This run uses the ASAP7 PDK with modified .lib files. The gates' delay, capacitance and power values were changed, so the results differ from those of the original ASAP7. The other PDK files (.lef, .gds, wire RC) are unchanged.

==> config.mk <==
export PLATFORM = asap7
export DESIGN_NAME = gc_ctrl_arbiter
export DESIGN_NICKNAME = d
export VERILOG_FILES = /design/src/rtl/gc_ctrl_pkg.sv /design/src/rtl/rr_arbiter.sv /design/src/rtl/gc_ctrl_arbiter.sv
export SDC_FILE = /design/constraint.sdc
export NUM_CORES = 1
export LEC_CHECK = 0
export ABC_AREA = 1
export BUFFER_PORTS_ARGS = -buffer_cell BUFx3_ASAP7_75t_R
export CORE_MARGIN = 0.75
export CORE_UTILIZATION = 25
export CORNER = WC
export CTS_CLUSTER_DIAMETER = 15
export CTS_CLUSTER_SIZE = 16
export DETAILED_ROUTE_END_ITERATION = 10
export PLACE_DENSITY = 0.46
export SYNTH_ARGS = -nofsm -noshare
export SYNTH_HDL_FRONTEND = slang
export SYNTH_HIERARCHICAL = 1
export SYNTH_MINIMUM_KEEP_SIZE = 0
export SYNTH_SLANG_ARGS = --single-unit
export TNS_END_PERCENT = 20
export WC_NLDM_LIB_FILES = /design/modified/asap7sc7p5t_AO_RVT_SS_nldm_211120.lib /design/modified/asap7sc7p5t_INVBUF_RVT_SS_nldm_220122.lib /design/modified/asap7sc7p5t_OA_RVT_SS_nldm_211120.lib /design/modified/asap7sc7p5t_SIMPLE_RVT_SS_nldm_211120.lib /design/modified/asap7sc7p5t_SEQ_RVT_SS_nldm_220123.lib
==> constraint.sdc <==
# times in ps, capacitances in fF
create_clock -name clk -period 630 [get_ports clk]
set_input_delay 63 -clock clk [delete_from_list [all_inputs] [get_ports clk]]
set_output_delay 63 -clock clk [all_outputs]
set_load 5 [all_outputs]
==> src/rtl/gc_ctrl_pkg.sv <==
// gc_ctrl_pkg: shared widths, state encoding and AXI response codes for the
// Garnet global-controller control-port arbiter.
package gc_ctrl_pkg;
   localparam int GC_ADDR_W = 12;
   localparam int GC_DATA_W = 32;
   localparam logic [1:0] RRESP_OKAY = 2'b00;
   typedef enum logic [2:0] {IDLE, WRITE, RD_ADDR, RD_DATA, RESP} state_t;
endpackage

==> src/rtl/rr_arbiter.sv <==
// rr_arbiter: combinational round-robin grant; picks the first request at or
// after the pointer, wrapping modulo NUM_REQ. One-hot (or zero) grant.
module rr_arbiter #(
   parameter int NUM_REQ = 2,
   parameter int PW = (NUM_REQ > 1) ? $clog2(NUM_REQ) : 1
) (
   input  logic [NUM_REQ-1:0] i_req,
   input  logic [PW-1:0]      i_ptr,
   output logic [NUM_REQ-1:0] o_gnt
);
   logic [PW-1:0] w_k;

   // scan from the farthest offset down so the nearest request wins
   always_comb begin
      o_gnt = '0;
      w_k = '0;
      for (int i = NUM_REQ - 1; i >= 0; i--) begin
         w_k = PW'((int'(i_ptr) + i) % NUM_REQ);
         if (i_req[w_k]) begin
            o_gnt = '0;
            o_gnt[w_k] = 1'b1;
         end
      end
   end
endmodule

==> src/rtl/gc_ctrl_arbiter.sv <==
// gc_ctrl_arbiter: shares the Garnet AXI4-lite control port among NUM_REQ
// requesters, round-robin, one transaction outstanding, with a timeout.
module gc_ctrl_arbiter
   import gc_ctrl_pkg::*;
#(
   parameter int NUM_REQ = 2,
   parameter int TIMEOUT_CYCLES = 1024,
   parameter int TO_W = 11
) (
   input  logic                           clk,
   input  logic                           reset_n,
   input  logic [NUM_REQ-1:0]             req_valid,
   output logic [NUM_REQ-1:0]             req_ready,
   input  logic [NUM_REQ-1:0]             req_write,
   input  logic [NUM_REQ*GC_ADDR_W-1:0]   req_addr,
   input  logic [NUM_REQ*GC_DATA_W-1:0]   req_wdata,
   output logic [NUM_REQ-1:0]             rsp_valid,
   output logic [GC_DATA_W-1:0]           rsp_rdata,
   output logic                           rsp_err,
   output logic [GC_ADDR_W-1:0]           gc_araddr,
   output logic                           gc_arvalid,
   input  logic                           gc_arready,
   input  logic [GC_DATA_W-1:0]           gc_rdata,
   input  logic [1:0]                     gc_rresp,
   input  logic                           gc_rvalid,
   output logic                           gc_rready,
   output logic [GC_ADDR_W-1:0]           gc_awaddr,
   output logic                           gc_awvalid,
   input  logic                           gc_awready,
   output logic [GC_DATA_W-1:0]           gc_wdata,
   output logic                           gc_wvalid,
   input  logic                           gc_wready
);
   localparam int PW = (NUM_REQ > 1) ? $clog2(NUM_REQ) : 1;

   state_t                 r_state;
   logic [PW-1:0]          r_ptr;
   logic [NUM_REQ-1:0]     r_gnt, r_rsp_valid;
   logic [GC_ADDR_W-1:0]   r_addr;
   logic [GC_DATA_W-1:0]   r_wdata, r_rsp_rdata;
   logic [TO_W-1:0]        r_to;
   logic                   r_arvalid, r_awvalid, r_wvalid, r_rready, r_rsp_err;
   logic [NUM_REQ-1:0]     w_gnt;
   logic [PW-1:0]          w_idx;
   logic                   w_wr, w_to, w_wr_done;
   logic [GC_ADDR_W-1:0]   w_addr;
   logic [GC_DATA_W-1:0]   w_wdata;

   rr_arbiter #(.NUM_REQ(NUM_REQ), .PW(PW)) u_rr (
      .i_req (req_valid),
      .i_ptr (r_ptr),
      .o_gnt (w_gnt)
   );

   always_comb begin
      w_idx = '0;
      w_wr = 1'b0;
      w_addr = '0;
      w_wdata = '0;
      for (int i = 0; i < NUM_REQ; i++)
         if (w_gnt[i]) begin
            w_idx = PW'(i);
            w_wr = req_write[i];
            w_addr = req_addr[i*GC_ADDR_W +: GC_ADDR_W];
            w_wdata = req_wdata[i*GC_DATA_W +: GC_DATA_W];
         end
   end

   assign w_to      = r_to >= TO_W'(TIMEOUT_CYCLES - 1);
   assign w_wr_done = (!r_awvalid || gc_awready) && (!r_wvalid || gc_wready);

   assign req_ready  = (r_state == IDLE) ? w_gnt : '0;
   assign rsp_valid  = r_rsp_valid;
   assign rsp_rdata  = r_rsp_rdata;
   assign rsp_err    = r_rsp_err;
   assign gc_araddr  = r_addr;
   assign gc_awaddr  = r_addr;
   assign gc_wdata   = r_wdata;
   assign gc_arvalid = r_arvalid;
   assign gc_awvalid = r_awvalid;
   assign gc_wvalid  = r_wvalid;
   assign gc_rready  = r_rready;

   always_ff @(posedge clk or negedge reset_n) begin
      if (!reset_n) begin
         r_state <= IDLE;
         r_ptr <= '0;
         r_gnt <= '0;
         r_addr <= '0;
         r_wdata <= '0;
         r_to <= '0;
         r_arvalid <= 1'b0;
         r_awvalid <= 1'b0;
         r_wvalid <= 1'b0;
         r_rready <= 1'b0;
         r_rsp_valid <= '0;
         r_rsp_rdata <= '0;
         r_rsp_err <= 1'b0;
      end else begin
         r_rsp_valid <= '0;
         r_to <= (r_state == IDLE || r_state == RESP) ? '0 : r_to + 1'b1;
         case (r_state)
            IDLE: if (|req_valid) begin
               r_gnt <= w_gnt;
               r_ptr <= (w_idx == PW'(NUM_REQ - 1)) ? '0 : w_idx + 1'b1;
               r_addr <= w_addr;
               r_wdata <= w_wdata;
               r_awvalid <= w_wr;
               r_wvalid <= w_wr;
               r_arvalid <= !w_wr;
               r_state <= w_wr ? WRITE : RD_ADDR;
            end
            // each write channel retires on its own ready; done once both have
            WRITE: begin
               r_awvalid <= r_awvalid && !gc_awready && !w_to;
               r_wvalid <= r_wvalid && !gc_wready && !w_to;
               if (w_wr_done || w_to) begin
                  r_rsp_valid <= r_gnt;
                  r_rsp_err <= !w_wr_done;
                  r_rsp_rdata <= '0;
                  r_state <= RESP;
               end
            end
            RD_ADDR: begin
               r_arvalid <= !gc_arready && !w_to;
               if (gc_arready) begin
                  r_rready <= 1'b1;
                  r_state <= RD_DATA;
               end else if (w_to) begin
                  r_rsp_valid <= r_gnt;
                  r_rsp_err <= 1'b1;
                  r_rsp_rdata <= '0;
                  r_state <= RESP;
               end
            end
            RD_DATA: if (gc_rvalid || w_to) begin
               r_rready <= 1'b0;
               r_rsp_valid <= r_gnt;
               r_rsp_rdata <= gc_rvalid ? gc_rdata : '0;
               r_rsp_err <= !gc_rvalid || (gc_rresp != RRESP_OKAY);
               r_state <= RESP;
            end
            RESP: r_state <= IDLE;
            default: r_state <= IDLE;
         endcase
      end
   end
endmodule

==> asap7_excerpts/config.mk <==
# From asap7/config.mk (excerpt)
# The design's config.mk overrides what is set with ?=.
export DONT_USE_CELLS          = *x1p*_ASAP7* *xp*_ASAP7*
export DONT_USE_CELLS          += SDF* ICG*
export IO_PLACER_H             ?= M4
export IO_PLACER_V             ?= M5
export PLACE_DENSITY ?= 0.60
export MIN_ROUTING_LAYER       ?= M2
export MIN_CLK_ROUTING_LAYER   ?= M4
export MAX_ROUTING_LAYER       ?= M7
==> asap7_excerpts/tech.lef <==
# From asap7/lef/asap7_tech_1x_201209.lef (excerpt)
LAYER M2
  TYPE ROUTING ;
  DIRECTION HORIZONTAL ;
  WIDTH 0.018 ;
  PITCH 0.045 0.036 ;
END M2
LAYER M3
  TYPE ROUTING ;
  DIRECTION VERTICAL ;
  PITCH 0.036 ;
  WIDTH 0.018 ;
END M3
LAYER M4
  TYPE ROUTING ;
  DIRECTION HORIZONTAL ;
  PITCH 0.048 ;
  WIDTH 0.024 ;
END M4
LAYER M5
  TYPE ROUTING ;
  DIRECTION VERTICAL ;
  PITCH 0.048 ;
  WIDTH 0.024 ;
END M5
LAYER M6
  TYPE ROUTING ;
  DIRECTION HORIZONTAL ;
  PITCH 0.064 ;
  WIDTH 0.032 ;
END M6
LAYER M7
  TYPE ROUTING ;
  DIRECTION VERTICAL ;
  PITCH 0.064 ;
  WIDTH 0.032 ;
  TYPE ROUTING ;
  DIRECTION VERTICAL ;
END M7
# From asap7/lef/asap7sc7p5t_28_R_1x_220121a.lef (excerpt)
SITE asap7sc7p5t
  CLASS CORE ;
  SIZE 0.054 BY 0.270 ;
END asap7sc7p5t
==> asap7_excerpts/setRC.tcl <==
# From asap7/setRC.tcl (excerpt)
# kohm/um and fF/um, for estimates until the routed wires are extracted.
set_layer_rc -layer M2 -resistance 4.62311E-02 -capacitance 1.84542E-01
set_layer_rc -layer M3 -resistance 3.63251E-02 -capacitance 1.53955E-01
set_layer_rc -layer M4 -resistance 2.03083E-02 -capacitance 1.89434E-01
set_layer_rc -layer M5 -resistance 1.93005E-02 -capacitance 1.71593E-01
set_layer_rc -layer M6 -resistance 1.18619E-02 -capacitance 1.76146E-01
set_layer_rc -layer M7 -resistance 1.25311E-02 -capacitance 1.47030E-01
set_wire_rc -signal -resistance 3.23151E-02 -capacitance 1.73323E-01
set_wire_rc -clock -resistance 5.13971E-02 -capacitance 1.44549E-01
==> asap7_excerpts/modified/cells.lib <==
/* modified .lib: these are not the original PDK's values */
/* Excerpt of the modified library that the flow read. It holds, for a selection of cell families,
   the type with the most total area after synthesis (run 1). Some cells of the worst setup path
   after layout (run 1) are included. Delay tables are given for some arcs of that path, cut to the
   rows and columns near its slews and loads. Of an arc's conditions, only those that set its delay
   on the path are kept. Further tables are examples, with their first few index points only. Units
   and nominal conditions, the same in each file, are given once. Everything else is left out. */
/* /design/modified/asap7sc7p5t_AO_RVT_SS_nldm_211120.lib (modified) */
library (asap7sc7p5t_AO_RVT_SS_nldm_211120) {
  delay_model : table_lookup;
  capacitive_load_unit (1,ff);
  leakage_power_unit : "1pW";
  time_unit : "1ps";
  voltage_unit : "1V";
  nom_voltage : 0.63;
  lu_table_template (delay_template_7x7_x1) {
    variable_1 : input_net_transition;
    variable_2 : total_output_net_capacitance;
  }
  cell (AO21x1_ASAP7_75t_R) {
    area : 0.08748;
    leakage_power () {
      value : 1818.95;
    }
    pin (Y) {
      direction : output;
      function : "(A1 * A2) + (B)";
      timing () {
        related_pin : "B";
        timing_sense : positive_unate;
        timing_type : combinational;
        when : "(!A1 * A2)";
        cell_rise (delay_template_7x7_x1) {
          index_1 ("20, 40, 80");
          index_2 ("0.72, 1.44");
          values ( \
            "32.2546, 38.6056", \
            "39.5731, 46.0142", \
            "49.8161, 56.3485" \
          );
        }
      }
    }
    pin (A1) {
      direction : input;
      capacitance : 0.473346;
      rise_capacitance : 0.473346;
      fall_capacitance : 0.466495;
    }
    pin (A2) {
      direction : input;
      capacitance : 0.485992;
      rise_capacitance : 0.485773;
      fall_capacitance : 0.485992;
    }
    pin (B) {
      direction : input;
      capacitance : 0.48681;
      rise_capacitance : 0.483314;
      fall_capacitance : 0.48681;
    }
  }
}
/* /design/modified/asap7sc7p5t_INVBUF_RVT_SS_nldm_220122.lib (modified) */
library (asap7sc7p5t_INVBUF_RVT_SS_nldm_211120) {
  lu_table_template (delay_template_7x7_x1) {
    variable_1 : input_net_transition;
    variable_2 : total_output_net_capacitance;
  }
  power_lut_template (power_template_7x7_x1) {
    variable_1 : input_transition_time;
    variable_2 : total_output_net_capacitance;
  }
  cell (BUFx2_ASAP7_75t_R) {
    area : 0.0729;
    leakage_power () {
      value : 1376.71;
    }
    pin (Y) {
      direction : output;
      function : "A";
    }
    pin (A) {
      direction : input;
      capacitance : 0.38494;
      rise_capacitance : 0.38494;
      fall_capacitance : 0.384845;
    }
  }
  cell (BUFx6f_ASAP7_75t_R) {
    area : 0.1458;
    pin (Y) {
      direction : output;
      function : "A";
      timing () {
        related_pin : "A";
        timing_sense : positive_unate;
        timing_type : combinational;
        cell_fall (delay_template_7x7_x1) {
          index_1 ("40, 80");
          index_2 ("11.52, 23.04, 46.08, 92.16");
          values ( \
            "59.0201, 72.1666, 97.3042, 146.751", \
            "73.1747, 86.6245, 111.777, 161.205" \
          );
        }
      }
    }
    pin (A) {
      direction : input;
      capacitance : 0.850622;
      rise_capacitance : 0.850622;
      fall_capacitance : 0.849695;
    }
  }
  cell (INVx1_ASAP7_75t_R) {
    area : 0.04374;
    leakage_power () {
      value : 480.867;
    }
    pin (Y) {
      direction : output;
      function : "!A";
      internal_power () {
        related_pin : "A";
        rise_power (power_template_7x7_x1) {
          index_1 ("5, 10, 20");
          index_2 ("0.72, 1.44, 2.88");
          values ( \
            "0.0853318, 0.0866491, 0.0875855", \
            "0.0828925, 0.0847701, 0.085874", \
            "0.0800974, 0.0813956, 0.0827789" \
          );
        }
      }
    }
    pin (A) {
      direction : input;
      capacitance : 0.463013;
      rise_capacitance : 0.463013;
      fall_capacitance : 0.46249;
    }
  }
  cell (INVx3_ASAP7_75t_R) {
    area : 0.0729;
    pin (Y) {
      direction : output;
      function : "!A";
      timing () {
        related_pin : "A";
        timing_sense : negative_unate;
        timing_type : combinational;
        cell_fall (delay_template_7x7_x1) {
          index_1 ("40, 80");
          index_2 ("5.76, 11.52");
          values ( \
            "29.8967, 41.4285", \
            "41.0556, 56.9226" \
          );
        }
      }
    }
    pin (A) {
      direction : input;
      capacitance : 1.31374;
      rise_capacitance : 1.31374;
      fall_capacitance : 1.31184;
    }
  }
}
/* /design/modified/asap7sc7p5t_OA_RVT_SS_nldm_211120.lib (modified) */
library (asap7sc7p5t_OA_RVT_SS_nldm_211120) {
  lu_table_template (delay_template_7x7_x1) {
    variable_1 : input_net_transition;
    variable_2 : total_output_net_capacitance;
  }
  power_lut_template (power_template_7x7_x1) {
    variable_1 : input_transition_time;
    variable_2 : total_output_net_capacitance;
  }
  cell (OAI21x1_ASAP7_75t_R) {
    area : 0.11664;
    leakage_power () {
      value : 1298.26;
    }
    pin (Y) {
      direction : output;
      function : "(!A1 * !A2) + (!B)";
      internal_power () {
        related_pin : "B";
        when : "(!A1 * A2)";
        rise_power (power_template_7x7_x1) {
          index_1 ("5, 10");
          index_2 ("0.72, 1.44");
          values ( \
            "0.278535, 0.28202", \
            "0.273584, 0.277062" \
          );
        }
      }
    }
    pin (A1) {
      direction : input;
      capacitance : 0.77118;
      rise_capacitance : 0.77118;
      fall_capacitance : 0.76386;
    }
    pin (A2) {
      direction : input;
      capacitance : 0.655775;
      rise_capacitance : 0.655775;
      fall_capacitance : 0.654374;
    }
    pin (B) {
      direction : input;
      capacitance : 0.87567;
      rise_capacitance : 0.87498;
      fall_capacitance : 0.87567;
    }
  }
  cell (OAI22x1_ASAP7_75t_R) {
    area : 0.1458;
    pin (Y) {
      direction : output;
      function : "(!A1 * !A2) + (!B1 * !B2)";
      timing () {
        related_pin : "B2";
        timing_sense : negative_unate;
        timing_type : combinational;
        when : "(A1 * A2 * !B1)";
        cell_rise (delay_template_7x7_x1) {
          index_1 ("80, 160, 320");
          index_2 ("0.72, 1.44");
          values ( \
            "32.6102, 38.8762", \
            "41.9738, 50.2557", \
            "54.9844, 65.6882" \
          );
        }
      }
    }
    pin (A1) {
      direction : input;
      capacitance : 0.73978;
      rise_capacitance : 0.733873;
      fall_capacitance : 0.73978;
    }
    pin (A2) {
      direction : input;
      capacitance : 0.843592;
      rise_capacitance : 0.843592;
      fall_capacitance : 0.842085;
    }
    pin (B1) {
      direction : input;
      capacitance : 0.675131;
      rise_capacitance : 0.675131;
      fall_capacitance : 0.673249;
    }
    pin (B2) {
      direction : input;
      capacitance : 0.778852;
      rise_capacitance : 0.778852;
      fall_capacitance : 0.770573;
    }
  }
}
/* /design/modified/asap7sc7p5t_SIMPLE_RVT_SS_nldm_211120.lib (modified) */
library (asap7sc7p5t_SIMPLE_RVT_SS_nldm_211120) {
  lu_table_template (delay_template_7x7_x1) {
    variable_1 : input_net_transition;
    variable_2 : total_output_net_capacitance;
  }
  cell (AND3x1_ASAP7_75t_R) {
    area : 0.08748;
    leakage_power () {
      value : 799.134;
    }
    pin (Y) {
      direction : output;
      function : "(A * B * C)";
      timing () {
        related_pin : "A";
        timing_sense : positive_unate;
        timing_type : combinational;
        cell_rise (delay_template_7x7_x1) {
          index_1 ("5, 10");
          index_2 ("0.72, 1.44, 2.88");
          values ( \
            "34.3048, 40.5453, 51.3717", \
            "35.5997, 41.8034, 52.6608" \
          );
        }
      }
    }
    pin (A) {
      direction : input;
      capacitance : 0.389554;
      rise_capacitance : 0.388403;
      fall_capacitance : 0.389554;
    }
    pin (B) {
      direction : input;
      capacitance : 0.362904;
      rise_capacitance : 0.362904;
      fall_capacitance : 0.356409;
    }
    pin (C) {
      direction : input;
      capacitance : 0.362344;
      rise_capacitance : 0.362344;
      fall_capacitance : 0.354592;
    }
  }
  cell (NAND2x1_ASAP7_75t_R) {
    area : 0.08748;
    leakage_power () {
      value : 703.731;
    }
    pin (Y) {
      direction : output;
      function : "(!A) + (!B)";
    }
    pin (A) {
      direction : input;
      capacitance : 0.647429;
      rise_capacitance : 0.647429;
      fall_capacitance : 0.624694;
    }
    pin (B) {
      direction : input;
      capacitance : 0.647111;
      rise_capacitance : 0.647046;
      fall_capacitance : 0.647111;
    }
  }
  cell (NAND2x2_ASAP7_75t_R) {
    area : 0.1458;
    pin (Y) {
      direction : output;
      function : "(!A) + (!B)";
      timing () {
        related_pin : "A";
        timing_sense : negative_unate;
        timing_type : combinational;
        cell_rise (delay_template_7x7_x1) {
          index_1 ("80, 160, 320");
          index_2 ("5.76, 11.52");
          values ( \
            "56.6915, 76.2395", \
            "77.119, 103.791", \
            "105.534, 141.836" \
          );
        }
      }
    }
    pin (A) {
      direction : input;
      capacitance : 1.25385;
      rise_capacitance : 1.25385;
      fall_capacitance : 1.21123;
    }
    pin (B) {
      direction : input;
      capacitance : 1.33766;
      rise_capacitance : 1.33766;
      fall_capacitance : 1.33605;
    }
  }
  cell (NOR2x1_ASAP7_75t_R) {
    area : 0.08748;
    leakage_power () {
      value : 919.72;
    }
    pin (Y) {
      direction : output;
      function : "(!A * !B)";
    }
    pin (A) {
      direction : input;
      capacitance : 0.949607;
      rise_capacitance : 0.922223;
      fall_capacitance : 0.949607;
    }
    pin (B) {
      direction : input;
      capacitance : 0.965211;
      rise_capacitance : 0.965211;
      fall_capacitance : 0.96347;
    }
  }
  cell (NOR2x2_ASAP7_75t_R) {
    area : 0.1458;
    pin (Y) {
      direction : output;
      function : "(!A * !B)";
      timing () {
        related_pin : "B";
        timing_sense : negative_unate;
        timing_type : combinational;
        cell_fall (delay_template_7x7_x1) {
          index_1 ("20, 40, 80");
          index_2 ("2.88, 5.76");
          values ( \
            "24.2804, 33.1951", \
            "32.4881, 42.624", \
            "44.2035, 58.2039" \
          );
        }
      }
    }
    pin (A) {
      direction : input;
      capacitance : 1.82823;
      rise_capacitance : 1.77613;
      fall_capacitance : 1.82823;
    }
    pin (B) {
      direction : input;
      capacitance : 1.94649;
      rise_capacitance : 1.94649;
      fall_capacitance : 1.94395;
    }
  }
  cell (OR3x1_ASAP7_75t_R) {
    area : 0.08748;
    leakage_power () {
      value : 769.114;
    }
    pin (Y) {
      direction : output;
      function : "(A) + (B) + (C)";
      timing () {
        related_pin : "A";
        timing_sense : positive_unate;
        timing_type : combinational;
        cell_rise (delay_template_7x7_x1) {
          index_1 ("5, 10");
          index_2 ("0.72, 1.44");
          values ( \
            "25.7961, 32.3311", \
            "28.1346, 34.7018" \
          );
        }
      }
    }
    pin (A) {
      direction : input;
      capacitance : 0.36795;
      rise_capacitance : 0.36795;
      fall_capacitance : 0.367454;
    }
    pin (B) {
      direction : input;
      capacitance : 0.342305;
      rise_capacitance : 0.337887;
      fall_capacitance : 0.342305;
    }
    pin (C) {
      direction : input;
      capacitance : 0.342654;
      rise_capacitance : 0.336668;
      fall_capacitance : 0.342654;
    }
  }
  cell (TIEHIx1_ASAP7_75t_R) {
    area : 0.04374;
    leakage_power () {
      value : 1.03824;
    }
    pin (H) {
      direction : output;
      function : "1";
    }
  }
}
/* /design/modified/asap7sc7p5t_SEQ_RVT_SS_nldm_220123.lib (modified) */
library (asap7sc7p5t_SEQ_RVT_SS_nldm_220123) {
  lu_table_template (delay_template_7x7) {
    variable_1 : input_net_transition;
    variable_2 : total_output_net_capacitance;
  }
  power_lut_template (passive_power_template_7x1) {
    variable_1 : input_transition_time;
  }
  cell (DFFASRHQNx1_ASAP7_75t_R) {
    area : 0.37908;
    leakage_power () {
      value : 2442.68;
    }
    pin (QN) {
      direction : output;
      function : "IQN";
      timing () {
        related_pin : "CLK";
        timing_sense : non_unate;
        timing_type : rising_edge;
        cell_fall (delay_template_7x7) {
          index_1 ("40, 80");
          index_2 ("2.88, 5.76");
          values ( \
            "131.472, 154.672", \
            "143.962, 167.186" \
          );
        }
      }
    }
    pin (CLK) {
      direction : input;
      capacitance : 0.360205;
      rise_capacitance : 0.360205;
      fall_capacitance : 0.359719;
      internal_power () {
        when : "(!D * !RESETN * !SETN * !QN)";
        rise_power (passive_power_template_7x1) {
          index_1 ("5, 10, 20");
          values ( \
            "0.178305, 0.176985, 0.174893" \
          );
        }
      }
    }
    pin (D) {
      direction : input;
      capacitance : 0.438083;
      rise_capacitance : 0.438083;
      fall_capacitance : 0.433005;
    }
    pin (RESETN) {
      direction : input;
      capacitance : 0.584341;
      rise_capacitance : 0.584341;
      fall_capacitance : 0.581885;
    }
    pin (SETN) {
      direction : input;
      capacitance : 0.85192;
      rise_capacitance : 0.85192;
      fall_capacitance : 0.851497;
    }
    ff (IQN,IQNN) {
      clear : "!SETN";
      clocked_on : "CLK";
      next_state : "!D";
      preset : "!RESETN";
    }
  }
}
The following results are with the modified .lib, not the original.
## After elaboration in Yosys (flattened, before gate mapping)

Cells that the tools add are included.

- Register bits: 100
- Bits in latches: 0
- Memory bits (writable): 0
- Bits in read-only memories: 0
- Input port bits: 132
- Output and inout bits: 97
- Logic and storage cells: 119
- Memories kept: 0

- $add $sub $neg: 3
- Multipliers: 0
- Divide/modulo/power cells: 0
- Order comparisons: 5
- Equal/unequal tests: 11
- Shift-type cells: 0
- Muxes and demuxes: 51
- Bitwise operators: 0
- Reductions and logical operators: 36

Operator list:

| kind | number |
|---|---|
| 32-bit two-way mux | 7 |
| 32-bit one-hot mux with 3 select lines | 1 |
| 12-bit two-way mux | 2 |
| 1-bit two-way mux | 18 |
| 2-bit two-way mux | 8 |
| 3-bit two-way mux | 5 |
| 3-bit one-hot mux with 4 select lines | 1 |
| 11-bit by 1-bit adder with 11-bit output (second input constant) | 1 |
| 11-bit by 10-bit greater-or-equal comparator with 1-bit output (second input constant) | 1 |
| 11-bit two-way mux | 1 |
| 2-bit != test (second input constant) | 5 |
| 1-bit zero test | 9 |
| 1-bit logical AND | 8 |
| 1-bit one-hot mux with 2 select lines | 4 |
| 2-bit nonzero test | 4 |
| 3-bit by 2-bit equality test with 1-bit output (second input constant) | 2 |
| 1-bit logical OR | 6 |
| 2-bit one-hot mux with 3 select lines | 1 |
| 2-bit AND reduction | 3 |
| 5-bit AND reduction | 1 |
| 1-bit by 2-bit < comparator with 1-bit output (second input constant) | 2 |
| 4-bit AND reduction | 1 |
| 3-bit by 1-bit equality test with 1-bit output (second input constant) | 1 |
| 3-bit equality test (second input constant) | 1 |
| other kinds (10) | 13 |

## Longest topological paths before layout

Gate-level depths: netlist (run 1).

- Depth after elaboration: 12
- Mapped depth: 13
- Gate-level depth less buffers: 13

## Cells and area by module

Netlist (run 1), hierarchy kept.

Modules (own cells, without submodules):

| module | instances | cells an instance | area each (µm²) | sequential area each (µm²) |
|---|---|---|---|---|
| gc_ctrl_arbiter | 1 | 643 | 83.893 | 37.908 |
| rr_arbiter | 1 | 7 | 0.481 | 0.000 |

## Least setup slack after synthesis (run 1)

No wires, ideal clock.

- Kind: reg-to-reg
- Start: reg r_state[0]
- End: reg r_addr[0] (netlist: gc_araddr[0])
- Library setup time: 42.4 ps
- Arrival time: 423.7 ps
- Required time: 587.6 ps
- Path slack: 163.9 ps
- Cell stages (with the launch flop): 8
- Buffers on the path: 2
- Period minus slack after synthesis: 466.1 ps
- Cell sequence: DFFASRHQNx1 NAND2x2 INVx3 NAND2x2 NOR2x2 BUFx3 BUFx3 OAI21x1

- Cells in the longest elaborated chain, start to end: 2

RTL lines:

| item | line | text |
|---|---|---|
| from (decl) | gc_ctrl_arbiter.sv:36 | `state_t r_state;` |
| from (signal assigned) | gc_ctrl_arbiter.sv:111 | `r_state <= w_wr ? WRITE : RD_ADDR;` |
| 3-bit zero test | gc_ctrl_arbiter.sv:102 | `case (r_state)` |
| 2-bit AND reduction (no line) | -- |  |
| to (signal assigned) | gc_ctrl_arbiter.sv:106 | `r_addr <= w_addr;` |
| to (decl) | gc_ctrl_arbiter.sv:39 | `logic [GC_ADDR_W-1:0] r_addr;` |

No other way between the ends.
A chain may end at the register's enable or synchronous reset.

## Worst setup path in the final report (run 1)

- Start: reg r_state[1]
- End: reg r_wdata[19] (netlist: gc_wdata[19])

- Cells in the longest elaborated chain, start to end: 2

RTL lines:

| item | line | text |
|---|---|---|
| 3-bit zero test | gc_ctrl_arbiter.sv:102 |  |
| 2-bit AND reduction (no line) | -- |  |
| to (signal assigned) | gc_ctrl_arbiter.sv:107 | `r_wdata <= w_wdata;` |
| to (decl) | gc_ctrl_arbiter.sv:40 | `logic [GC_DATA_W-1:0] r_wdata, r_rsp_rdata;` |

No other way between the ends.

## Use of the excerpt's cells after synthesis (run 1)

Cells by type:

| cell type | number | area (µm²) |
|---|---|---|
| DFFASRHQNx1 | 100 | 37.908 |
| OAI21x1 | 107 | 12.480 |
| INVx1 | 170 | 7.436 |
| NAND2x1 | 71 | 6.211 |
| AO21x1 | 52 | 4.549 |
| OAI22x1 | 26 | 3.791 |
| BUFx2 | 38 | 2.770 |
| AND3x1 | 28 | 2.449 |
| BUFx6f | 8 | 1.166 |
| NOR2x1 | 11 | 0.962 |
| NAND2x2 | 5 | 0.729 |
| OR3x1 | 4 | 0.350 |
| NOR2x2 | 1 | 0.146 |
| INVx3 | 1 | 0.073 |
| TIEHIx1 | 1 | 0.044 |
| other types (8) | 27 | 3.310 |
| total | 650 | 84.374 |

## Cell delays on the worst setup path of the routed design (run 1)

With extracted wires. A load is pins plus wire; the timer also models wire resistance, so a delay can differ from the table's value at that load.

- Kind: reg-to-reg
- Launch clock arrival: 125.1 ps

Arcs:

| cell type | arc | edges | wire delay to the input (ps) | slew at the input (ps) | load (fF) | arc delay (ps) | output arrival (ps) |
|---|---|---|---|---|---|---|---|
| DFFASRHQNx1 | CLK to QN | rise to fall | 0.0 | 53.6 | 4.15 | 145.8 | 270.9 |
| NAND2x2 | A to Y | fall to rise | 0.4 | 84.3 | 6.78 | 60.8 | 332.1 |
| INVx3 | A to Y | rise to fall | 1.8 | 73.6 | 5.83 | 39.3 | 373.2 |
| NAND2x2 | B to Y | fall to rise | 0.4 | 42.6 | 3.88 | 34.0 | 407.5 |
| NOR2x2 | B to Y | rise to fall | 0.3 | 40.5 | 4.76 | 39.1 | 446.9 |
| BUFx6f | A to Y | fall to fall | 0.4 | 59.2 | 41.46 | 89.1 | 536.3 |
| OAI22x1 | B2 to Y | fall to rise | 14.0 | 122.7 | 0.56 | 35.9 | 586.2 |
| AO21x1 | B to Y | rise to rise | 0.0 | 47.2 | 0.56 | 40.0 | 626.3 |
| BUFx2 | A to Y | rise to rise | 0.0 | 24.0 | 0.59 | 37.1 | 663.5 |

- Arrival time: 663.5 ps
- Required time: 737.2 ps
- Path slack: 73.7 ps

The following results are with the modified .lib, not the original.
==> results of run 1 <==
## layer usage
metal	global-route usage, %	vias up
M7	0	-
M1	-	2839
M2	15.4	3743
M4	2.56	120
M3	13.1	356
M5	2.32	0
M6	0	0
## metrics by stage
stage	util (%)	setup slack, ps
after CTS	37.5	70.6
after floorplan	-	164
after global routing	37.7	44.4
after detailed placement	33.1	103
final	37.7	73.7
after global placement	33.1	108
## cell type report
type | instances | area, um2
Tie cell | 100 | 4.37
Multi-Input combinational cell | 323 | 34.3
Sequential cell | 100 | 37.9
Inverter | 175 | 7.77
Tap cell | 134 | 3.91
Clock inverter | 7 | 1.59
Clock buffer | 9 | 0.919
Fill cell | 1784 | 207
Timing Repair Buffer | 417 | 34.6
## cells in the final DEF, fill, tap and decap left out, types with 5 or more instances in the layout
cell type,count
NOR2x1,11
BUFx3,227
INVx1,168
INVx2,7
BUFx4,9
NAND2x1,71
AND3x1,28
OAI21x1,107
AO21x1,52
NAND3x1,11
OAI22x1,26
NAND2x2,5
BUFx6f,12
BUFx2,177
DFFASRHQNx1,100
TIEHIx1,100
## sequential cells by signal, indices dropped and copies added, names as in the netlist
signal,cells
gc_wdata,32
r_state,3
gc_arvalid,1
gc_awvalid,1
r_to,11
gc_wvalid,1
rsp_err,1
r_gnt,2
rsp_rdata,32
gc_araddr,12
rsp_valid,2
gc_rready,1
r_ptr,1
## worst register-to-register path: cells and delay by family (launching register included)
| kind | cells | stage delay, ps |
|---|---|---|
| buf+inv | 3 | 168 |
| compound gates | 2 | 90 |
| simple gates | 3 | 135 |
| flops | 1 | 146 |
## logic make-up after synthesis
group | count (synthesis) | share of synthesized area (%)
buffers and inverters | 226 | 14.4
AOI/OAI and AO/OA | 191 | 25.6
and+or+nand+nor | 132 | 15.1
other | 1 | 0.0518
DFF | 100 | 44.9
## report_power, final
part / switching [uW] / total [uW] / leakage (uW) / internal, uW
sequential: 26.9 / 207 / 0.127 / 180
combinational: 291 / 517 / 0.823 / 225
clock: 51.0 / 80.9 / 0.0201 / 29.8
total: 369 / 804 / 0.969 / 434
## worst paths after layout
check / from / end / cells past startpoint
worst max register to register: r_state[1]$_DFFE_PN0P_ / gc_wdata[19]$_DFFE_PN0P_ / 8
worst max-delay path: r_state[1]$_DFFE_PN0P_ / gc_wdata[19]$_DFFE_PN0P_ / 8
max in group asynchronous: reset_n / gc_rready$_DFFE_PN0P_ / 4
min in group asynchronous: reset_n / gc_araddr[1]$_DFFE_PN0P_ / 4
worst min-delay path: gc_awready / gc_awvalid$_DFFE_PN0P_ / 6
worst min register to register: gc_wdata[22]$_DFFE_PN0P_ / gc_wdata[22]$_DFFE_PN0P_ / 1
## timing repair
item | 4_1_cts | 5_1_grt
hold buffers | 167 | 11
setup buffers | 0 | 0
hold endpoints to repair | 124 | 11
==> impl_metrics.ini, run 1 <==
[detailed_routing]
drt-pass1-iter-count = 4
dr_wl_m3_um = 988
wirelength_um = 2170
dr_wl_m4_um = 209
detail_route.wl_per_cell_um = 1.72
post_detailed_route_via_to_cell_ratio = 5.58
remaining_drc_errors = 0
detail-route-antenna-nets = 0
highest-signal-layer = M5
m2Wirelength_um = 869
route.vias.total = 7058
drt_iter0_drc = 78

[final_layout]
drive_above_1_share_pct = 39.9
final_cell_count_no_fill = 1265
syn2layout_area_growth_pct = 48.6
stdcell_area_um2 = 125
fin_nets = 1258
antennaDiodeCount = 0

[synth]
synth.avg_cell_area_um2 = 0.130
post_synth_inst_count = 650
post-synth-top-area-fraction_pct = 44.9
synth_top_cells_by_area = DFFASRHQNx1 (45%), OAI21x1 (15%), INVx1 (8.8%)
synthMostInstantiatedCell = INVx1
sequential_area_share_after_synthesis_pct = 44.9
postSynth.topFlopCell = DFFASRHQNx1
synth-seq-cells = 100
synth_cell_type_count = 23
yosys-top-cells-count = INVx1 (170), OAI21x1 (107), DFFASRHQNx1 (100)
post_synth_instance_area_um2 = 84.4
yosysTopAreaCell = DFFASRHQNx1
synth-warning-count = 33
proportion_of_register_bits_with_asynchronous_set_or_reset_after_synthesis_pct = 100

[hold_path]
min-delay-path-class = in -> reg

[sta]
final-max-slew-violation-count = 0
setup_viol = 0
fmax_mhz = 1800
layout_min_cycle_time_ps = 556
skew_ps = 11.4
hold_viol = 0
worst_pin_slew_ps = 199
timing.hold.ws_ps = 7.22
timing.max_slew.rel_slack_pct = 37.9
min_period_over_period_pct = 88.3
setup_tns_final_ps = 0
setup_repair_after_global_routing_missed_its_margin = false

[flow_run]
max-cap-violations = 0

[worst_setup_path]
worst_setup_path_start_kind = register
cp_slowest_stage_delay_ps = 146
critical_path.most_common_cell = NAND2x2
worst_path_dominant_cell_family = buffers and inverters
crit_arrival_ps = 664
critical-path-slowest-cell = DFFASRHQNx1
worst_path_maximum_fanout = 52
critPathKind = reg -> reg
path_cells = NAND2x2 > INVx3 > NAND2x2 > NOR2x2 > BUFx6f > OAI22x1 > AO21x1 > BUFx2
reg2reg_setup_slack_ps = 74
cp_data_required_time_ps = 737
crit_path_end_kind = register
worstPathBufferInverterCount = 3

[global_route]
gr-usage-all-layers_pct = 6.80
maximum_number_of_pins_on_one_net_before_global_route_repair = 57
grt_pass1_wl_um = 3410
global_route.overflow_total = 0
first_global_vias = 7012

[cts]
cts.path.max_buffers = 2
cts_num_sinks = 100
h-tree-depth = 3
clk_transition_reported_paths_ps = 57
worst_skew_pair.late_latency_ps = 130
cts_tree = built
clock-root-buffer = BUFx4
cts_buffers = 9

[placement]
portBuffers = 228
placed_cell_area_um2 = 110
detailedPlacementHpwl_um = 1590
post-place-cells = 1071
place.gp.congestion = 0.546

[floorplanning]
ios = 229
die-height_um = 19.9
core-area_um2 = 332
initial_core_utilization_pct = 25.4
die_width_um = 19.9
row_count = 67
dieArea_um2 = 395

[status]
run_status = finished, final reports clean

[power_and_ir_drop]
report.power.total_uw = 804
total_leakage_power_uw = 0.969
vdd.ir_drop.worst_mv = 2.08
pwr_density_cell_nw_per_um2 = 6420
Power figures use the tool's default switching activity.
==> run 2, diff against run 1 <==
==> constraint.sdc (replaced) <==
# times in ps, capacitances in fF
create_clock -name clk -period 630 [get_ports clk]
set_input_delay 0 -clock clk [delete_from_list [all_inputs] [get_ports clk]]
set_output_delay 0 -clock clk [all_outputs]
set_load 5 [all_outputs]
The following results are with the modified .lib, not the original.
==> run 2 against run 1 <==
Net effect: global-route usage rose by 0.096 points; via count rose by 13%; power rose by 10%; clock power rose by 0.5%; count of clock-buffer cells in the layout did not move; cell area rose by 12%; core utilization rose by 4.6 points; combinational power rose by 16%; critical endpoint is now gc_wdata[5]$_DFFE_PN0P_.
==> impl_metrics.ini, run 2 (same netlist as run 1, synthesis figures left out) <==
[placement]
placed_cell_area_um2 = 110
portBuffers = 228
place.gp.congestion = 0.546
detailedPlacementHpwl_um = 1590

[cts]
cts_buffers = 9
h-tree-depth = 3
clk_transition_reported_paths_ps = 54
cts_tree = built
cts.path.max_buffers = 2
cts_num_sinks = 100
worst_skew_pair.late_latency_ps = 130
clock-root-buffer = BUFx4

[detailed_routing]
dr_wl_m3_um = 1060
post_detailed_route_via_to_cell_ratio = 5.43
detail-route-antenna-nets = 0
drt_iter0_drc = 94
highest-signal-layer = M5
detail_route.wl_per_cell_um = 1.56
drt-pass1-iter-count = 4
remaining_drc_errors = 0
dr_wl_m4_um = 218
m2Wirelength_um = 907
route.vias.total = 8006
wirelength_um = 2300

[worst_setup_path]
worst_setup_path_start_kind = register
cp_slowest_stage_delay_ps = 148
crit_path_end_kind = register
worst_path_maximum_fanout = 24
r2r_cells = 9
critPathKind = reg -> reg
critical-path-slowest-cell = DFFASRHQNx1
reg2reg_end = gc_wdata[5]$_DFFE_PN0P_
worst_path_dominant_cell_family = simple AND/OR/NAND/NOR gates
critical_path.most_common_cell = NAND2x2
path_cells = NAND2x2 > INVx3 > NAND2x2 > NOR2x2 > NAND2x2 > OAI22x1 > AO21x1 > BUFx2 > BUFx2
crit_arrival_ps = 720
worst_r2r_startpoint = r_state[0]$_DFFE_PN0P_
reg2reg_setup_slack_ps = 39
worstPathBufferInverterCount = 3
cp_data_required_time_ps = 760

[sta]
skew_ps = 10.8
min_period_over_period_pct = 93.8
setup_repair_after_global_routing_missed_its_margin = false
setup_viol = 0
timing.max_slew.rel_slack_pct = 37.4
hold_viol = 0
layout_min_cycle_time_ps = 591
final-max-slew-violation-count = 0
fmax_mhz = 1690
worst_pin_slew_ps = 200
setup_tns_final_ps = 0

[power_and_ir_drop]
report.power.total_uw = 887
power.share.sequential_pct = 23.4
combPwrFrac_pct = 67.5
total_leakage_power_uw = 1.15
vdd.ir_drop.worst_mv = 2.13
total_switching_power_uw = 385
power.share.switching_pct = 43.5
clock_power_share_pct = 9.2
pwr_density_cell_nw_per_um2 = 6310
p_int_uw = 500

[global_route]
maximum_number_of_pins_on_one_net_before_global_route_repair = 57
first_global_vias = 7204
grt_pass1_wl_um = 3470
global_route.overflow_total = 0
gr-usage-all-layers_pct = 6.89

[floorplanning]
die_width_um = 19.9
die-height_um = 19.9
row_count = 67
initial_core_utilization_pct = 25.4
ios = 229
dieArea_um2 = 395
core-area_um2 = 332

[final_layout]
drive_above_1_share_pct = 49.3
antennaDiodeCount = 0
syn2layout_area_growth_pct = 66.7
fin_nets = 1467
stdcell_area_um2 = 141
final_common_cell = BUFx2
final_cell_mix = BUFx2 (386), BUFx3 (227), INVx1 (168)

[hold_path]
min-delay-path-class = in -> reg
min_delay_path_depth = 8
hold_start = gc_awready
hold_path_end = gc_awvalid$_DFFE_PN0P_

[flow_run]
max-cap-violations = 0

[status]
run_status = finished, final reports clean
==> run 2: worst max-delay path by stage <==
| stage | startpoint | to | depth (start not counted) | slack [ps] |
|---|---|---|---|---|
| after floorplan | r_state[0]$_DFFE_PN0P_ | gc_araddr[0]$_DFFE_PN0P_ | 7 | 164 |
| after global placement | r_state[1]$_DFFE_PN0P_ | gc_wdata[19]$_DFFE_PN0P_ | 7 | 108 |
| after detailed placement | r_state[1]$_DFFE_PN0P_ | gc_wdata[16]$_DFFE_PN0P_ | 7 | 103 |
| after CTS | r_to[0]$_DFF_PN0_ | rsp_rdata[18]$_DFFE_PN0P_ | 10 | 60 |
| after global routing | r_state[0]$_DFFE_PN0P_ | gc_wdata[1]$_DFFE_PN0P_ | 9 | 11 |
| final | r_state[0]$_DFFE_PN0P_ | gc_wdata[5]$_DFFE_PN0P_ | 9 | 39 |
==> run 2: routing by layer <==
layer	track usage [%]	vias to the layer above
M1	-	3257
M2	15.4	4224
M7	0	-
M3	13.7	405
M6	0	0
M5	2.09	0
M4	2.60	120
==> run 2: worst reg2reg max path: stages (launching register included) <==
cell         delay (ps)
DFFASRHQNx1         148
NAND2x2              59
INVx3                41
NAND2x2              34
NOR2x2               40
NAND2x2             102
OAI22x1              44
AO21x1               51
BUFx2                40
BUFx2                37
==> run 2: power by group through the flow <==
stage               logic, uW  clock network (uW)  registers, uW
floorplan                 352                   0            206
global placement          487                   0            211
detailed placement        489                   0            210
CTS                       552                83.6            207
global route              629                88.6            212
finish                    598                81.3            207
==> run 2: layout make-up <==
type	count	area [um2]
Clock buffer	9	0.919
Fill cell	1813	192
Tap cell	134	3.91
Timing Repair Buffer	626	49.9
Sequential cell	100	37.9
Tie cell	100	4.37
Multi-Input combinational cell	323	34.3
Clock inverter	7	1.59
Inverter	175	7.77
==> run 2: metrics by stage <==
| step | util, % | cells | hold WS, ps | worst slack (ps) |
|---|---|---|---|---|
| floorplan | - | 749 | -31.9 | 164 |
| global placement | 33.1 | 1071 | 33.0 | 108 |
| detailed placement | 33.1 | 1071 | 33.3 | 103 |
| CTS | 38.7 | 1308 | -84.5 | 60.5 |
| global route | 42.3 | 1474 | 0.638 | 11.4 |
| finish | 42.3 | 1474 | 4.96 | 39.3 |
==> run 2: repair_timing <==
item | in CTS | in global routing
hold buffers | 221 | 166
setup buffers | 0 | 0
hold endpoints to repair | 132 | 58
==> run 3, diff against run 2 <==
- REMOVE_ABC_BUFFERS: unset -> 1
- clock period: 630 -> 560 ps (I/O delays scaled with it)
The following results are with the modified .lib, not the original.
==> run 3 against run 2 <==
Net effect: clock skew fell by 1.1 ps; cell area rose by 0.60%; die area did not move; wire length rose by 2.7%; combinational power rose by 8.2%; first-iteration DRC count fell by 15%; highest routed layer is now M6.
==> impl_metrics.ini, run 3 (same netlist as run 1, synthesis figures left out) <==
[status]
run_status = finished, final reports clean

[placement]
portBuffers = 228
detailedPlacementHpwl_um = 1620
place.gp.congestion = 0.543
placement.setup.worst_slack_ps = 63.6

[power_and_ir_drop]
total_leakage_power_uw = 1.16
pwr_density_cell_nw_per_um2 = 6850
vdd.ir_drop.worst_mv = 1.44

[sta]
final-max-slew-violation-count = 0
layout_setup_ws_ps = 29.8
layout_min_cycle_time_ps = 530
setup_viol = 0
worst_pin_slew_ps = 179
hold_viol = 0
timing.max_slew.rel_slack_pct = 44.1
setup_repair_after_global_routing_missed_its_margin = false
skew_ps = 9.70
fmax_mhz = 1890
min_period_over_period_pct = 94.7

[worst_setup_path]
cp_slowest_stage_delay_ps = 101
worst_r2r_startpoint = r_ptr$_DFFE_PN0P_
worstSetupStartpoint = r_ptr$_DFFE_PN0P_
cp_data_required_time_ps = 661
path_cells = INVx1 > OAI21x1 > INVx2 > INVx2 > BUFx12f > AND3x1 > AO21x1 > BUFx2 > NAND2x1 > BUFx2 > OAI21x1 > BUFx2
worst_setup_path_start_kind = register
crit_path_end_kind = register
worst_path_dominant_cell_family = buffers and inverters
critPathKind = reg -> reg
critical_path.most_common_cell = BUFx2
worst_path_maximum_fanout = 44
critical-path-slowest-cell = DFFASRHQNx1
crit_arrival_ps = 631
worstPathBufferInverterCount = 7

[global_route]
grt_pass1_wl_um = 3530
gr-usage-all-layers_pct = 7.03
global_route.overflow_total = 0
maximum_number_of_pins_on_one_net_before_global_route_repair = 45
first_global_vias = 7299

[final_layout]
final-seq-area_um2 = 37.9
final_common_cell = BUFx2
num-fill-cells = 1784
multi_input_area_um2 = 34.3
syn2layout_area_growth_pct = 67.7
fin_nets = 1484
drive_above_1_share_pct = 49.9
antennaDiodeCount = 0
final_cell_mix = BUFx2 (401), BUFx3 (227), INVx1 (168)
utilization_pct = 42.6

[cts]
h-tree-depth = 3
cts_buffers = 9
cts.path.max_buffers = 2
clk_transition_reported_paths_ps = 55
cts_num_sinks = 100
clock-root-buffer = BUFx4
cts_tree = built
worst_skew_pair.late_latency_ps = 127

[hold_path]
min-delay-path-class = in -> reg
hold_start = gc_wready

[detailed_routing]
remaining_drc_errors = 0
route.vias.total = 8118
wirelength_um = 2360
detail-route-antenna-nets = 0
post_detailed_route_via_to_cell_ratio = 5.44
drt_iter0_drc = 80
drt-pass1-iter-count = 4
detail_route.wl_per_cell_um = 1.58

[floorplanning]
core-area_um2 = 332
die_width_um = 19.9
die-height_um = 19.9
dieArea_um2 = 395
ios = 229
row_count = 67
initial_core_utilization_pct = 25.4

[flow_run]
max-cap-violations = 0
-- run 3: metal layers --
| metal | wire, um | vias up | GRT usage (%) |
|---|---|---|---|
| M1 | - | 3291 | - |
| M5 | 80 | 2 | 1.48 |
| M6 | 1 | 0 | 0 |
| M2 | 935 | 4307 | 15.9 |
| M4 | 247 | 98 | 3.63 |
| M7 | 0 | - | 0 |
| M3 | 1090 | 420 | 13.5 |
-- run 3: per-stage QoR --
step           TNS (ps)  total power [uW]  hold slack [ps]  instances  area, um2
2_1_floorplan     -4910               598            -31.9        698       84.3
3_3_place_gp          0               792             21.4       1076        111
3_5_place_dp          0               793             21.2       1076        111
4_1_cts               0               940            -84.3       1315        128
5_1_grt               0              1020           -0.667       1491        141
6_report              0               969             8.60       1491        141
-- run 3: final cells by class --
type	count	area share (%)
clock buffers	12	0.835
clock inverters	4	0.289
inverters	175	5.49
multi-input cells	323	24.2
flip-flops and latches	100	26.8
well taps	134	2.76
tie cells	100	3.09
repair buffers	643	36.5
-- run 3: repair_timing --
| item | CTS | global route |
|---|---|---|
| endpoints found under the hold margin | 189 | 48 |
| hold buffers | 223 | 176 |
| setup endpoints to repair | 0 | 14 |
| gates resized for setup | 0 | 3 |
| setup buffers | 0 | 0 |
-- run 3: worst paths after layout --
path	endpoint	slack, ps	cells past startpoint
worst max-delay path	gc_araddr[1]$_DFFE_PN0P_	30	12
worst min-delay path	gc_wvalid$_DFFE_PN0P_	9	8
worst max register to register	gc_araddr[1]$_DFFE_PN0P_	30	12
worst min register to register	gc_wdata[26]$_DFFE_PN0P_	83	1
max in group asynchronous	gc_wdata[8]$_DFFE_PN0P_	361	6
min in group asynchronous	gc_araddr[9]$_DFFE_PN0P_	23	5
-- run 3: worst min-delay path, delay by kind of cell --
kind                   cells  cell delay, ps
and+or+nand+nor            2              52
AOI/OAI and AO/OA          2              24
buffers and inverters      4              95
-- run 3: power breakdown --
group          internal (uW)  switching [uW]  leakage [uW]
combinational            306             340          1.02
sequential               202            31.8         0.127
clock                   35.8            52.3        0.0184
total                    544             424          1.16
